<file path="src/rtl/func_param_if.sv">
// Start/busy/valid handshake bundle for func_param: operands in, result out.
interface func_param_if #(
   parameter int W = 8
);
   localparam int OW = (W + 2) / 2;

   logic [W-1:0]  a_bi;
   logic [W-1:0]  b_bi;
   logic          start_i;
   logic          busy_o;
   logic          valid_o;
   logic [OW-1:0] y_bo;

   modport master (
      output a_bi, b_bi, start_i,
      input  busy_o, valid_o, y_bo
   );

   modport slave (
      input  a_bi, b_bi, start_i,
      output busy_o, valid_o, y_bo
   );
endinterface

</file>
<file path="src/rtl/func_param.sv">
// Iterative y = sqrt(a + cbrt(b)) for unsigned W-bit operands, bit-serial engines.
// Optional FUNC_PARAM_ROUND_EN: round the square root to nearest instead of flooring.
module func_param #(
   parameter int W = 8
) (
   input  logic        clk_i,
   input  logic        rst_i,
   func_param_if.slave bus
);
   localparam int CW   = (W + 2) / 3;
   localparam int OW   = (W + 2) / 2;
   localparam int BW   = 3 * CW;
   localparam int CRW  = 2 * CW + 6;
   localparam int SW   = 2 * OW;
   localparam int SRW  = OW + 4;
   localparam int SUMW = W + 1;
   localparam int NW   = $clog2(OW + 1);

   typedef enum logic [1:0] {IDLE, CBRT, SUM, SQRT} state_t;

   state_t         state, state_nx;
   logic [NW-1:0]  cnt;
   logic [W-1:0]   a_q;
   logic [BW-1:0]  b_sh;
   logic [CRW-1:0] c_rem;
   logic [CW-1:0]  c_acc;
   logic [SW-1:0]  s_sh;
   logic [SRW-1:0] s_rem;
   logic [OW-1:0]  s_acc;
   logic           valid_q;
   logic [OW-1:0]  y_q;

   logic [CRW-1:0] c_rem_sh, c_y2, c_cand, c_rem_nx;
   logic [CW-1:0]  c_acc_nx;
   logic           c_ge;
   logic [SRW-1:0] s_rem_sh, s_cand, s_rem_nx;
   logic [OW-1:0]  s_acc_nx, y_fin;
   logic           s_ge;
   logic [SUMW-1:0] sum;

   // Both roots keep a running remainder and shift the next digit group in,
   // so each step only compares against the candidate (2y+1)^k - (2y)^k.
   always_comb begin
      c_rem_sh = (c_rem << 3) | CRW'(b_sh[BW-1 -: 3]);
      c_y2     = CRW'(c_acc) << 1;
      c_cand   = CRW'(3) * c_y2 * (c_y2 + CRW'(1)) + CRW'(1);
      c_ge     = (c_rem_sh >= c_cand);
      c_rem_nx = c_ge ? (c_rem_sh - c_cand) : c_rem_sh;
      c_acc_nx = (c_acc << 1) | CW'(c_ge);

      s_rem_sh = (s_rem << 2) | SRW'(s_sh[SW-1 -: 2]);
      s_cand   = (SRW'(s_acc) << 2) | SRW'(1);
      s_ge     = (s_rem_sh >= s_cand);
      s_rem_nx = s_ge ? (s_rem_sh - s_cand) : s_rem_sh;
      s_acc_nx = (s_acc << 1) | OW'(s_ge);

      y_fin = s_acc_nx;
`ifdef FUNC_PARAM_ROUND_EN
      if (s_rem_nx > SRW'(s_acc_nx)) y_fin = s_acc_nx + OW'(1);
`endif
      sum = SUMW'(a_q) + SUMW'(c_acc);
   end

   always_ff @(posedge clk_i or negedge rst_i) begin
      if (!rst_i) state <= IDLE;
      else        state <= state_nx;
   end

   always_comb begin
      state_nx = state;
      case (state)
         IDLE:    if (bus.start_i) state_nx = CBRT;
         CBRT:    if (cnt == '0) state_nx = SUM;
         SUM:     state_nx = SQRT;
         SQRT:    if (cnt == '0) state_nx = IDLE;
         default: state_nx = IDLE;
      endcase
   end

   always_ff @(posedge clk_i or negedge rst_i) begin
      if (!rst_i) begin
         cnt     <= '0;
         a_q     <= '0;
         b_sh    <= '0;
         c_rem   <= '0;
         c_acc   <= '0;
         s_sh    <= '0;
         s_rem   <= '0;
         s_acc   <= '0;
         valid_q <= 1'b0;
         y_q     <= '0;
      end else begin
         valid_q <= 1'b0;
         case (state)
            IDLE: begin
               if (bus.start_i) begin
                  a_q   <= bus.a_bi;
                  b_sh  <= BW'(bus.b_bi);
                  c_rem <= '0;
                  c_acc <= '0;
                  s_sh  <= '0;
                  s_rem <= '0;
                  s_acc <= '0;
                  cnt   <= NW'(CW - 1);
               end
            end
            CBRT: begin
               b_sh  <= b_sh << 3;
               c_rem <= c_rem_nx;
               c_acc <= c_acc_nx;
               cnt   <= cnt - NW'(1);
            end
            SUM: begin
               s_sh <= SW'(sum);
               cnt  <= NW'(OW - 1);
            end
            SQRT: begin
               s_sh  <= s_sh << 2;
               s_rem <= s_rem_nx;
               s_acc <= s_acc_nx;
               if (cnt == '0) begin
                  y_q     <= y_fin;
                  valid_q <= 1'b1;
               end else begin
                  cnt <= cnt - NW'(1);
               end
            end
            default: ;
         endcase
      end
   end

   assign bus.busy_o  = (state != IDLE);
   assign bus.valid_o = valid_q;
   assign bus.y_bo    = y_q;
endmodule
</file>
<file path="src/flat_wrapper.sv">
// flat-port wrapper written by rule: the top's interface ports become plain ports
module func_param_flat 
#(
   parameter int W = 8
)
  (clk_i, rst_i, bus_a_bi, bus_b_bi, bus_start_i, bus_busy_o, bus_valid_o, bus_y_bo);
  func_param_if #(.W(W)) bus_i ();
  input  logic clk_i;
  input  logic rst_i;
  input wire logic [$bits(bus_i.a_bi)-1:0] bus_a_bi;
  input wire logic [$bits(bus_i.b_bi)-1:0] bus_b_bi;
  input wire logic [$bits(bus_i.start_i)-1:0] bus_start_i;
  output wire logic [$bits(bus_i.busy_o)-1:0] bus_busy_o;
  output wire logic [$bits(bus_i.valid_o)-1:0] bus_valid_o;
  output wire logic [$bits(bus_i.y_bo)-1:0] bus_y_bo;
  assign bus_i.a_bi = bus_a_bi;
  assign bus_i.b_bi = bus_b_bi;
  assign bus_i.start_i = bus_start_i;
  assign bus_busy_o = bus_i.busy_o;
  assign bus_valid_o = bus_i.valid_o;
  assign bus_y_bo = bus_i.y_bo;
  func_param #(.W(W)) u_core (.clk_i(clk_i), .rst_i(rst_i), .bus(bus_i));
endmodule
</file>
<file path="config.mk">
export PLATFORM = ihp-sg13g2
export DESIGN_NAME = func_param_flat
export DESIGN_NICKNAME = d
export VERILOG_FILES = /design/src/rtl/func_param_if.sv /design/src/rtl/func_param.sv /design/src/flat_wrapper.sv
export SDC_FILE = /design/constraint.sdc
export NUM_CORES = 1
export LEC_CHECK = 0
export BUFFER_PORTS_ARGS = -buffer_cell sg13g2_buf_1
export CAP_MARGIN = 20
export CORE_ASPECT_RATIO = 0.6
export CORE_MARGIN = 30
export CORE_UTILIZATION = 65
export DETAILED_ROUTE_END_ITERATION = 7
export PLACE_DENSITY_LB_ADDON = 0.15
export SETUP_SLACK_MARGIN = 0.15
export SLEW_MARGIN = 20
export SYNTH_ARGS = -nofsm -noshare
export SYNTH_HDL_FRONTEND = slang
export SYNTH_SLANG_ARGS = --single-unit
</file>
<file path="constraint.sdc">
create_clock -name clk_i -period 5.2 [get_ports clk_i]
set_input_delay 0.26 -clock clk_i [delete_from_list [all_inputs] [get_ports clk_i]]
set_output_delay 0.26 -clock clk_i [all_outputs]
set_load 0.05 [all_outputs]
</file>
==> results of run 1 <==
==> through the flow <==
step           hold slack, ns  instance area (sq um)  util [%]  instances  setup slack [ns]
4_1_cts                 0.101                   7760      71.2        551              2.84
5_1_grt                0.0845                   7760      71.2        551              2.57
3_3_place_gp            0.271                   7350      67.5        532              2.95
2_1_floorplan           0.262                   7420         -        507              3.49
6_report                0.116                   7760      71.2        551              2.73
3_5_place_dp            0.278                   7350      67.5        532              2.86
==> flip-flops by register name, indices dropped and copies added (netlist names), 2 cells and up <==
signal	cells
u_core.c_rem	9
u_core.bus.y_bo	5
u_core.s_sh	10
u_core.c_acc	3
u_core.s_acc	5
u_core.s_rem	7
u_core.cnt	3
u_core.b_sh	9
u_core.a_q	8
u_core.state	2
==> logic make-up (layout without fill, tap and decap cells) <==
| group | after synthesis | after routing | synth area share (%) |
|---|---|---|---|
| xor gates and xnor gates | 27 | 27 | 5.28 |
| DFF | 62 | 62 | 40.9 |
| and+or+nand+nor | 219 | 219 | 25.6 |
| buffers and inverters | 70 | 114 | 9.66 |
| AOI/OAI and AO/OA | 117 | 117 | 15.6 |
| muxes | 12 | 12 | 2.93 |
==> how the worst min path moves through the flow <==
stage / start / to / depth (start not counted)
floorplan: u_core.b_sh[3] / u_core.b_sh[3] / 2
global placement: u_core.bus.y_bo[3] / u_core.bus.y_bo[3] / 2
detailed placement: u_core.b_sh[4] / u_core.b_sh[4] / 2
CTS: bus_a_bi[3] / u_core.a_q[3] / 2
global route: bus_a_bi[5] / u_core.a_q[5] / 2
finish: bus_a_bi[7] / u_core.a_q[7] / 2
==> cells in the mapped netlist (all sizes together), types with 14 or more instances <==
cell type,instances
dfrbpq,62
nand2,53
o21ai,53
nor2,51
buf,45
a21oi,34
nand3,32
inv,25
xnor2,23
a22oi,16
nor3,15
and2,14
==> routing by layer <==
metal	vias up	global-route usage, %	routed length, um
Metal1	1871	-	-
Metal2	1623	13.2	5940
Metal3	72	12.7	7310
Metal4	5	0	251
Metal5	-	0	43
==> worst register-to-register path, stage by stage, from the launching register on <==
cell	delay, ns
dfrbpq_1	0.26
buf_1	0.18
buf_1	0.19
nor2_1	0.11
a22oi_1	0.09
a21o_1	0.12
nand3_1	0.30
o21ai_1	0.17
a21oi_1	0.09
a221oi_1	0.23
buf_1	0.19
buf_1	0.18
or4_2	0.14
nand4_1	0.09
==> cell type report <==
type	count	area, sq um
Multi-Input combinational cell	375	3670
Clock buffer	17	392
Fill cell	521	3140
Sequential cell	62	3040
Inverter	25	142
Timing Repair Buffer	70	508
Clock inverter	2	10.9
==> where the power goes <==
part	switching, uW	internal (uW)
Combinational	683	449
Clock	130	232
Sequential	134	964
Total	948	1650
==> impl_metrics.tcl, run 1 <==
set metrics [dict create \
    grt_first_pass_wirelength_mm 21.3 \
    status "finished, violations left" \
    drt_iter0_markers 228 \
    tightest_slew_ns 0.418 \
    die_w_um 198 \
    reg2reg_slack_ns 2.73 \
    fin_crit_sh_pct 47.5 \
    critPathMostFrequentCell "buf_1" \
    synth_ff_type "dfrbpq_1" \
    cts_setup_buffers 0 \
    clock_latency_ns 0.33 \
    cts_resized 0 \
    synth_area_leaders "dfrbpq_1 (41%), o21ai_1 (6.5%), nand2_1 (5.2%)" \
    crit_path_start "u_core.c_acc[1]" \
    syn_area_sq_um 7420 \
    io_pins 26 \
    dpl.hpwl_mm 10.7 \
    final_cell_mix "buf_1 (70), dfrbpq_1 (62), nand2_1 (53), o21ai_1 (53), nor2_1 (50)" \
    die_h_um 143 \
    syn_inst 507 \
    cpMaxStageDelayCell "nand3_1" \
    drt_drc_violations_left 0 \
    synth_top_area_share_pct 40.9 \
    holdBufCountCts 0 \
    synthToLayoutAreaGrowth_pct 4.52 \
    cp.required_ns 5.40 \
    ctsRootBufferMaster "buf_4" \
    total_power_uw 2590 \
    cp-start-kind "flip-flop" \
    max_stage_delay_ns 0.30 \
    yosys_register_bits 62 \
    drt-total-wl_mm 13.5 \
    cts_tree "built" \
    crit_buf_inv 4 \
    worstPathCellList "buf_1 > buf_1 > nor2_1 > a22oi_1 > a21o_1 > nand3_1 > o21ai_1 > a21oi_1 > a221oi_1 > buf_1 > buf_1 > or4_2 > nand4_1" \
    clock-sinks 62 \
    yosysTopAreaCell "dfrbpq_1" \
    rr_endpoint "u_core.c_rem[1]" \
    cp_max_fo 7 \
    max_freq_ghz 0.405 \
    coreArea_sq_um 10900 \
    drtPass1Iterations 4 \
    synth_nets 526 \
    cp-end-kind "flip-flop" \
    vias_per_cell 6.48 \
    nNetsFinal 570 \
    ys_types 33 \
    path_depth 13 \
    arrival_ns 2.67 \
    grt_pass1_vias 3647 \
    initial_core_util_pct 68.1 \
    cp_top_family "buffers and inverters" \
    vias 3571 \
    drv_fanout 1 \
    final_max_slew_viol_count 0 \
    grt_max_degree 17 \
    synth_warnings 1 \
    rsz0062_at_grt "no" \
    routedWlPerCell_um 24.6 \
    die-area_sq_um 28300 \
    port-buffer-count 25 \
    overflow 0 \
    antenna_left 0 \
    slew-limit-headroom_pct 83.3 \
    diodes 0 \
    violations "max-fanout violations" \
    htree_num_levels 4 \
    clk_path_buf_depth 2 \
    leakage_uw 0.238 \
    cts-buffers-inserted 17 \
    period_minus_slack_ns 2.47 \
    r2r-start "u_core.c_acc[1]" \
    place.gp.congestion 0.524 \
    n_tap_cell 0 \
    tns_ns 0 \
    antenna_found_initial 0 \
    grt_use_total_pct 6.48 \
    hold_viol_final 0 \
    maxCapViolCount 0 \
    syn_area_per_cell_sq_um 14.6 \
    mostFrequentLayoutCell "buf_1" \
    reg2reg_depth 13 \
    cp-endpoint "u_core.c_rem[1]" \
    p_per_area_nw_per_um2 334 \
    rows 21 \
    peakVddDrop_v 0.0136 \
    clk_pin_slew_ns 0.03 \
    worst-setup-path-type "reg -> reg" \
    setup_viol 0 \
    drive_above_1_share_pct 4.90 \
    hp-class "in -> reg" \
    fin_skew_ns 0.00515 \
    yosysSeqAreaShare_pct 40.9 \
]
Power figures use the tool's default switching activity.
==> run 2, diff against run 1 <==
--- a/config.mk
+++ b/config.mk
@@ -9,7 +9,7 @@
 export CAP_MARGIN = 20
 export CORE_ASPECT_RATIO = 0.6
 export CORE_MARGIN = 30
-export CORE_UTILIZATION = 65
+export CORE_UTILIZATION = 61
 export DETAILED_ROUTE_END_ITERATION = 7
 export PLACE_DENSITY_LB_ADDON = 0.15
 export SETUP_SLACK_MARGIN = 0.15
==> constraint.sdc (replaced) <==
create_clock -name clk_i -period 2.6 [get_ports clk_i]
set_input_delay 0.13 -clock clk_i [delete_from_list [all_inputs] [get_ports clk_i]]
set_output_delay 0.13 -clock clk_i [all_outputs]
set_load 0.05 [all_outputs]
==> run 2 against run 1 <==
Against the previous run:
- the run still ends with max-fanout violations unresolved
- sequential share of layout area fell by 1.9 points
- die area rose by 4.2%
- total power increased by 120%
- count of clock-buffer cells in the layout stayed put
- clock skew up 0.0029 ns
- register-to-register slack worse by 2.3 ns
- via count rose by 5.1%
- setup slack lost 2.3 ns
- final cell count up 0.91%
- first-iteration DRC count up 31%
- utilization shrank 2.2 points
- largest power group unchanged
==> impl_metrics.tcl, run 2 (synthesis gave the netlist of run 1 again) <==
set metrics [dict create \
    rows 22 \
    largest_register_ffs 10 \
    drt-total-wl_mm 14.4 \
    p_per_area_nw_per_um2 708 \
    leakage_uw 0.281 \
    die_w_um 202 \
    maxCapViolCount 0 \
    die-area_sq_um 29400 \
    cp.required_ns 2.76 \
    drv_fanout 1 \
    peakVddDrop_v 0.0131 \
    path_depth 11 \
    synthToLayoutAreaGrowth_pct 9.88 \
    fin_skew_ns 0.00806 \
    period_minus_slack_ns 2.18 \
    grt_first_pass_wirelength_mm 22.6 \
    worst-setup-path-type "reg -> reg" \
    cts_tree "built" \
    grt_max_degree 17 \
    tns_ns 0 \
    diodes 0 \
    coreArea_sq_um 11800 \
    rsz0062_at_grt "no" \
    clock-sinks 62 \
    grt_pass1_vias 3720 \
    reg2reg_slack_ns 0.42 \
    max_freq_ghz 0.458 \
    violations "max-fanout violations" \
    fin_crit_sh_pct 84.0 \
    clk_path_buf_depth 2 \
    overflow 0 \
    holdBufCountCts 0 \
    hold_viol_final 0 \
    grt_use_total_pct 6.44 \
    clk_pin_slew_ns 0.03 \
    vias_per_cell 6.75 \
    place.gp.congestion 0.526 \
    rr_endpoint "u_core.c_rem[1]" \
    cts-buffers-inserted 17 \
    status "finished, violations left" \
    die_h_um 145 \
    tightest_slew_ns 0.415 \
    drive_above_1_share_pct 5.22 \
    hp-class "in -> reg" \
    cpMaxStageDelayCell "nand3_1" \
    arrival_ns 2.35 \
    drtPass1Iterations 4 \
    reg2reg_depth 11 \
    clock_latency_ns 0.29 \
    setup_viol 0 \
    cp-end-kind "flip-flop" \
    antenna_found_initial 0 \
    reg.largest.list "u_core.s_sh: 10 flops, u_core.b_sh: 9 flops, u_core.c_rem: 9 flops" \
    cp-endpoint "u_core.c_rem[1]" \
    n_tap_cell 0 \
    routedWlPerCell_um 25.9 \
    max_stage_delay_ns 0.30 \
    cp_top_family "simple AND/OR/NAND/NOR gates" \
    drt_iter0_markers 299 \
    cp_max_fo 8 \
    mostFrequentLayoutCell "buf_1" \
    htree_num_levels 4 \
    ctsRootBufferMaster "buf_8" \
    crit_path_start "u_core.b_sh[6]" \
    antenna_left 0 \
    cts_resized 0 \
    dpl.hpwl_mm 10.7 \
    worstPathCellList "or2_1 > a221oi_1 > or3_2 > nand3_1 > o21ai_1 > a21oi_1 > a221oi_1 > buf_2 > buf_2 > or4_2 > nand4_1" \
    vias 3753 \
    final_cell_mix "buf_1 (73), dfrbpq_1 (62), nand2_1 (53), o21ai_1 (53), nor2_1 (50)" \
    port-buffer-count 25 \
    r2r-start "u_core.b_sh[6]" \
    nFillCells 561 \
    cp-start-kind "flip-flop" \
    final_max_slew_viol_count 0 \
    initial_core_util_pct 62.8 \
    drt_drc_violations_left 0 \
    slew-limit-headroom_pct 83.4 \
    io_pins 26 \
    dpl_cell_area_sq_um 7370 \
    top_register "u_core.s_sh" \
    nNetsFinal 575 \
    stdcell_area_sq_um 8150 \
    crit_buf_inv 2 \
]
==> run 2: cell count changes in the layout (fill, tap and decap cells not counted) <==
cell	previous run	this run
buf_1	70	73
buf_8	16	1
buf_2	0	2
buf_4	1	0
buf_16	0	16
==> run 2: routing by layer <==
| layer | wire length (um) | global-route usage [%] |
|---|---|---|
| Metal2 | 6850 | 14.6 |
| Metal3 | 6890 | 11.3 |
| Metal4 | 600 | 0.148 |
| Metal5 | 29 | 0.0233 |
==> run 2: through the flow <==
stage	hold WS (ns)	instances	utilization (%)	power (uW)	setup WS [ns]
CTS	0.00320	553	68.8	5720	0.276
global placement	0.271	534	62.4	4330	0.410
global route	0.00402	556	69.0	6070	0.271
detailed placement	0.275	534	62.4	4410	0.292
floorplan	0.227	507	-	4090	0.886
finish	0.0252	556	69.0	5770	0.415
==> run 2: where the power goes <==
part / internal (uW) / switching, uW
sequential: 1930 / 275
clock: 921 / 342
combinational: 915 / 1390
==> run 2: worst reg2reg max path: stages (launching register included) <==
cell      delay, ns
dfrbpq_1       0.24
or2_1          0.15
a221oi_1       0.23
or3_2          0.19
nand3_1        0.30
o21ai_1        0.18
a21oi_1        0.10
a221oi_1       0.19
buf_2          0.17
buf_2          0.12
or4_2          0.10
nand4_1        0.09
==> run 2: worst min path at each step <==
stage,slack [ns],start,to,depth (start not counted)
4_1_cts,0.003,bus_a_bi[3],u_core.a_q[3],2
5_1_grt,0.004,bus_a_bi[1],u_core.a_q[1],2
3_5_place_dp,0.28,u_core.bus.y_bo[1],u_core.bus.y_bo[1],2
6_report,0.03,bus_a_bi[3],u_core.a_q[3],2
2_1_floorplan,0.23,rst_i,u_core.a_q[0],0
3_3_place_gp,0.27,u_core.bus.y_bo[2],u_core.bus.y_bo[2],2
==> run 2: timing repair <==
action | CTS | global route
endpoints found under the hold margin | 0 | 0
setup buffers | 0 | 3
endpoints found under the setup margin | 0 | 8
==> run 2: cell type report <==
type / instances / area, sq um / share of cell area, %
sequential: 62 / 3040 / 37.2
timing repair buffer: 75 / 548 / 6.72
multi-input combinational: 375 / 3670 / 45.0
inverter: 25 / 142 / 1.74
clock buffer: 17 / 749 / 9.19
clock inverter: 2 / 10.9 / 0.134
==> run 3, diff against run 2 <==
==> constraint.sdc (replaced) <==
create_clock -name clk_i -period 2.2 [get_ports clk_i]
set_input_delay 0.11 -clock clk_i [delete_from_list [all_inputs] [get_ports clk_i]]
set_output_delay 0.11 -clock clk_i [all_outputs]
set_load 0.05 [all_outputs]
==> run 3 against run 2 <==
Against the previous run:
- the flow still finishes with violations (max-fanout violations)
- final cell count up 4.0%
- non-clock buffer count up 22
- clock power up 18%
- total power up 20%
- utilization up 2.3 points
- sequential cell count unchanged
- critical path depth up 2
- count of clock-buffer cells in the layout unchanged
- clock skew down 0.0022 ns
- fmax up 12%
- register-to-register slack worse by 0.16 ns
==> impl_metrics.tcl, run 3 (synthesis gave the netlist of run 1 again) <==
set metrics [dict create \
    htree_num_levels 4 \
    crit_buf_inv 4 \
    drt_drc_violations_left 0 \
    maxCapViolCount 0 \
    coreArea_sq_um 11800 \
    cp.required_ns 2.37 \
    tightest_slew_ns 0.271 \
    die_w_um 202 \
    vias 3845 \
    critPathMostFrequentCell "buf_2" \
    ctsRootBufferMaster "buf_8" \
    dpl.hpwl_mm 10.7 \
    drive_above_1_share_pct 7.09 \
    grt_first_pass_wirelength_mm 23.4 \
    mostFrequentLayoutCell "buf_1" \
    cts-buffers-inserted 17 \
    cp-start-kind "flip-flop" \
    violations "max-fanout violations" \
    synthToLayoutAreaGrowth_pct 13.5 \
    fin_skew_ns 0.00584 \
    largest_register_ffs 10 \
    n_tap_cell 0 \
    clock_latency_ns 0.29 \
    hp-class "in -> reg" \
    status "finished, violations left" \
    seq_area_sq_um 3040 \
    io_pins 26 \
    port-buffer-count 25 \
    grt_max_degree 17 \
    antenna_found_initial 0 \
    leakage_uw 0.273 \
    multiInputGateArea_sq_um 3690 \
    cpMaxStageDelayCell "dfrbpq_1" \
    place.gp.congestion 0.500 \
    cp_max_fo 7 \
    grt_pass1_vias 3829 \
    cp_top_family "simple AND/OR/NAND/NOR gates" \
    peakVddDrop_v 0.0179 \
    routedWlPerCell_um 25.3 \
    post-route-util_pct 71.3 \
    diodes 0 \
    hold_viol_final 0 \
    drt-total-wl_mm 14.6 \
    p_int_uw 4530 \
    cp-end-kind "flip-flop" \
    final_cell_mix "buf_1 (81), dfrbpq_1 (61), nand2_1 (53), o21ai_1 (53), nor2_1 (48)" \
    max_freq_ghz 0.513 \
    period_minus_slack_ns 1.95 \
    drtPass1Iterations 4 \
    setup_viol 0 \
    final_max_slew_viol_count 0 \
    p_clk_share_pct 21.6 \
    clk_path_buf_depth 2 \
    worst-setup-path-type "reg -> reg" \
    tns_ns 0 \
    drt_iter0_markers 325 \
    initial_core_util_pct 62.8 \
    overflow 0 \
    nNetsFinal 597 \
    stdcell_area_sq_um 8420 \
    top_register "u_core.s_sh" \
    die_h_um 145 \
    drv_fanout 1 \
    p_seq_share_pct 37.6 \
    rsz0062_at_grt "no" \
    antenna_left 0 \
    nFillCells 541 \
    max_stage_delay_ns 0.27 \
    cts_tree "built" \
    rows 22 \
    arrival_ns 2.12 \
    p_per_area_nw_per_um2 824 \
    p_comb_share_pct 40.8 \
    p_sw_share_pct 34.7 \
    vias_per_cell 6.65 \
    worstPathCellList "buf_2 > and2_1 > nand2_1 > a221oi_1 > buf_2 > o21ai_1 > and2_1 > o21ai_1 > a221oi_1 > buf_2 > buf_1 > or4_2 > nand3_1" \
    total_power_uw 6940 \
    fin_crit_sh_pct 88.6 \
    reg.largest.list "u_core.s_sh: 10 flops, u_core.b_sh: 9 flops, u_core.c_rem: 9 flops" \
    die-area_sq_um 29400 \
    dpl_cell_area_sq_um 7400 \
    p_sw_uw 2400 \
    grt_use_total_pct 6.63 \
    clk_pin_slew_ns 0.03 \
    clock-sinks 62 \
    slew-limit-headroom_pct 89.2 \
]
-- run 3: cell count changes in the layout (fill, tap and decap cells not counted) --
cell           previous run  this run
nor4_2                    0         1
dfrbpq_1                 62        61
buf_4                     0         2
dlygate4sd3_1             0         7
nor4_1                    7         6
buf_1                    73        81
nor2_1                   50        48
nor2_2                    1         3
inv_1                    24        23
dfrbpq_2                  0         1
buf_2                     2         7
inv_2                     3         4
-- run 3: power groups by stage --
stage | sequential (uW) | clock (uW) | combinational (uW)
5_1_grt | 2660 | 1550 | 3130
6_report | 2610 | 1490 | 2830
3_5_place_dp | 2610 | 0 | 2610
4_1_cts | 2600 | 1510 | 2690
2_1_floorplan | 2510 | 0 | 2330
3_3_place_gp | 2590 | 0 | 2550
-- run 3: cell type report --
cell class,count,share of cell area [%]
multi-input combinational,375,43.8
timing repair buffer,97,9.44
clock buffer,17,8.90
inverter,25,1.70
sequential,62,36.1
clock inverter,2,0.129
-- run 3: layer usage --
metal	wire (um)	share of wire, %	global-route usage, %
Metal5	72	0.49	0
Metal4	703	4.8	0.0739
Metal3	7070	48	11.9
Metal2	6770	46	14.9
-- run 3: what timing repair did --
item	4_1_cts	5_1_grt
gates cloned	0	0
setup buffers	3	12
hold buffers	7	0
endpoints found under the setup margin	5	9
pin swaps	1	6
resized for setup	0	9
hold endpoints to repair	7	0
-- run 3: per-stage QoR --
stage	worst slack, ns	instances	hold WS [ns]
final	0.252	578	0.0177
after global placement	0.206	537	0.269
after floorplan	0.486	507	0.207
after global routing	0.0938	578	0.00321
after detailed placement	0.0775	537	0.276
after CTS	0.154	566	0.00126
-- run 3: final timing paths --
kind | start | endpoint | slack [ns] | cells after the start
hold reg to reg | u_core.bus.y_bo[2] | u_core.bus.y_bo[2] | 0.28 | 2
setup / recovery | u_core.c_acc[1] | u_core.c_rem[4] | 0.25 | 13
min in group asynchronous | rst_i | u_core.cnt[1] | 0.10 | 1
max in group asynchronous | rst_i | u_core.c_rem[8] | 1.56 | 3
hold / removal | bus_a_bi[0] | u_core.a_q[0] | 0.02 | 2
setup reg to reg | u_core.c_acc[1] | u_core.c_rem[4] | 0.25 | 13
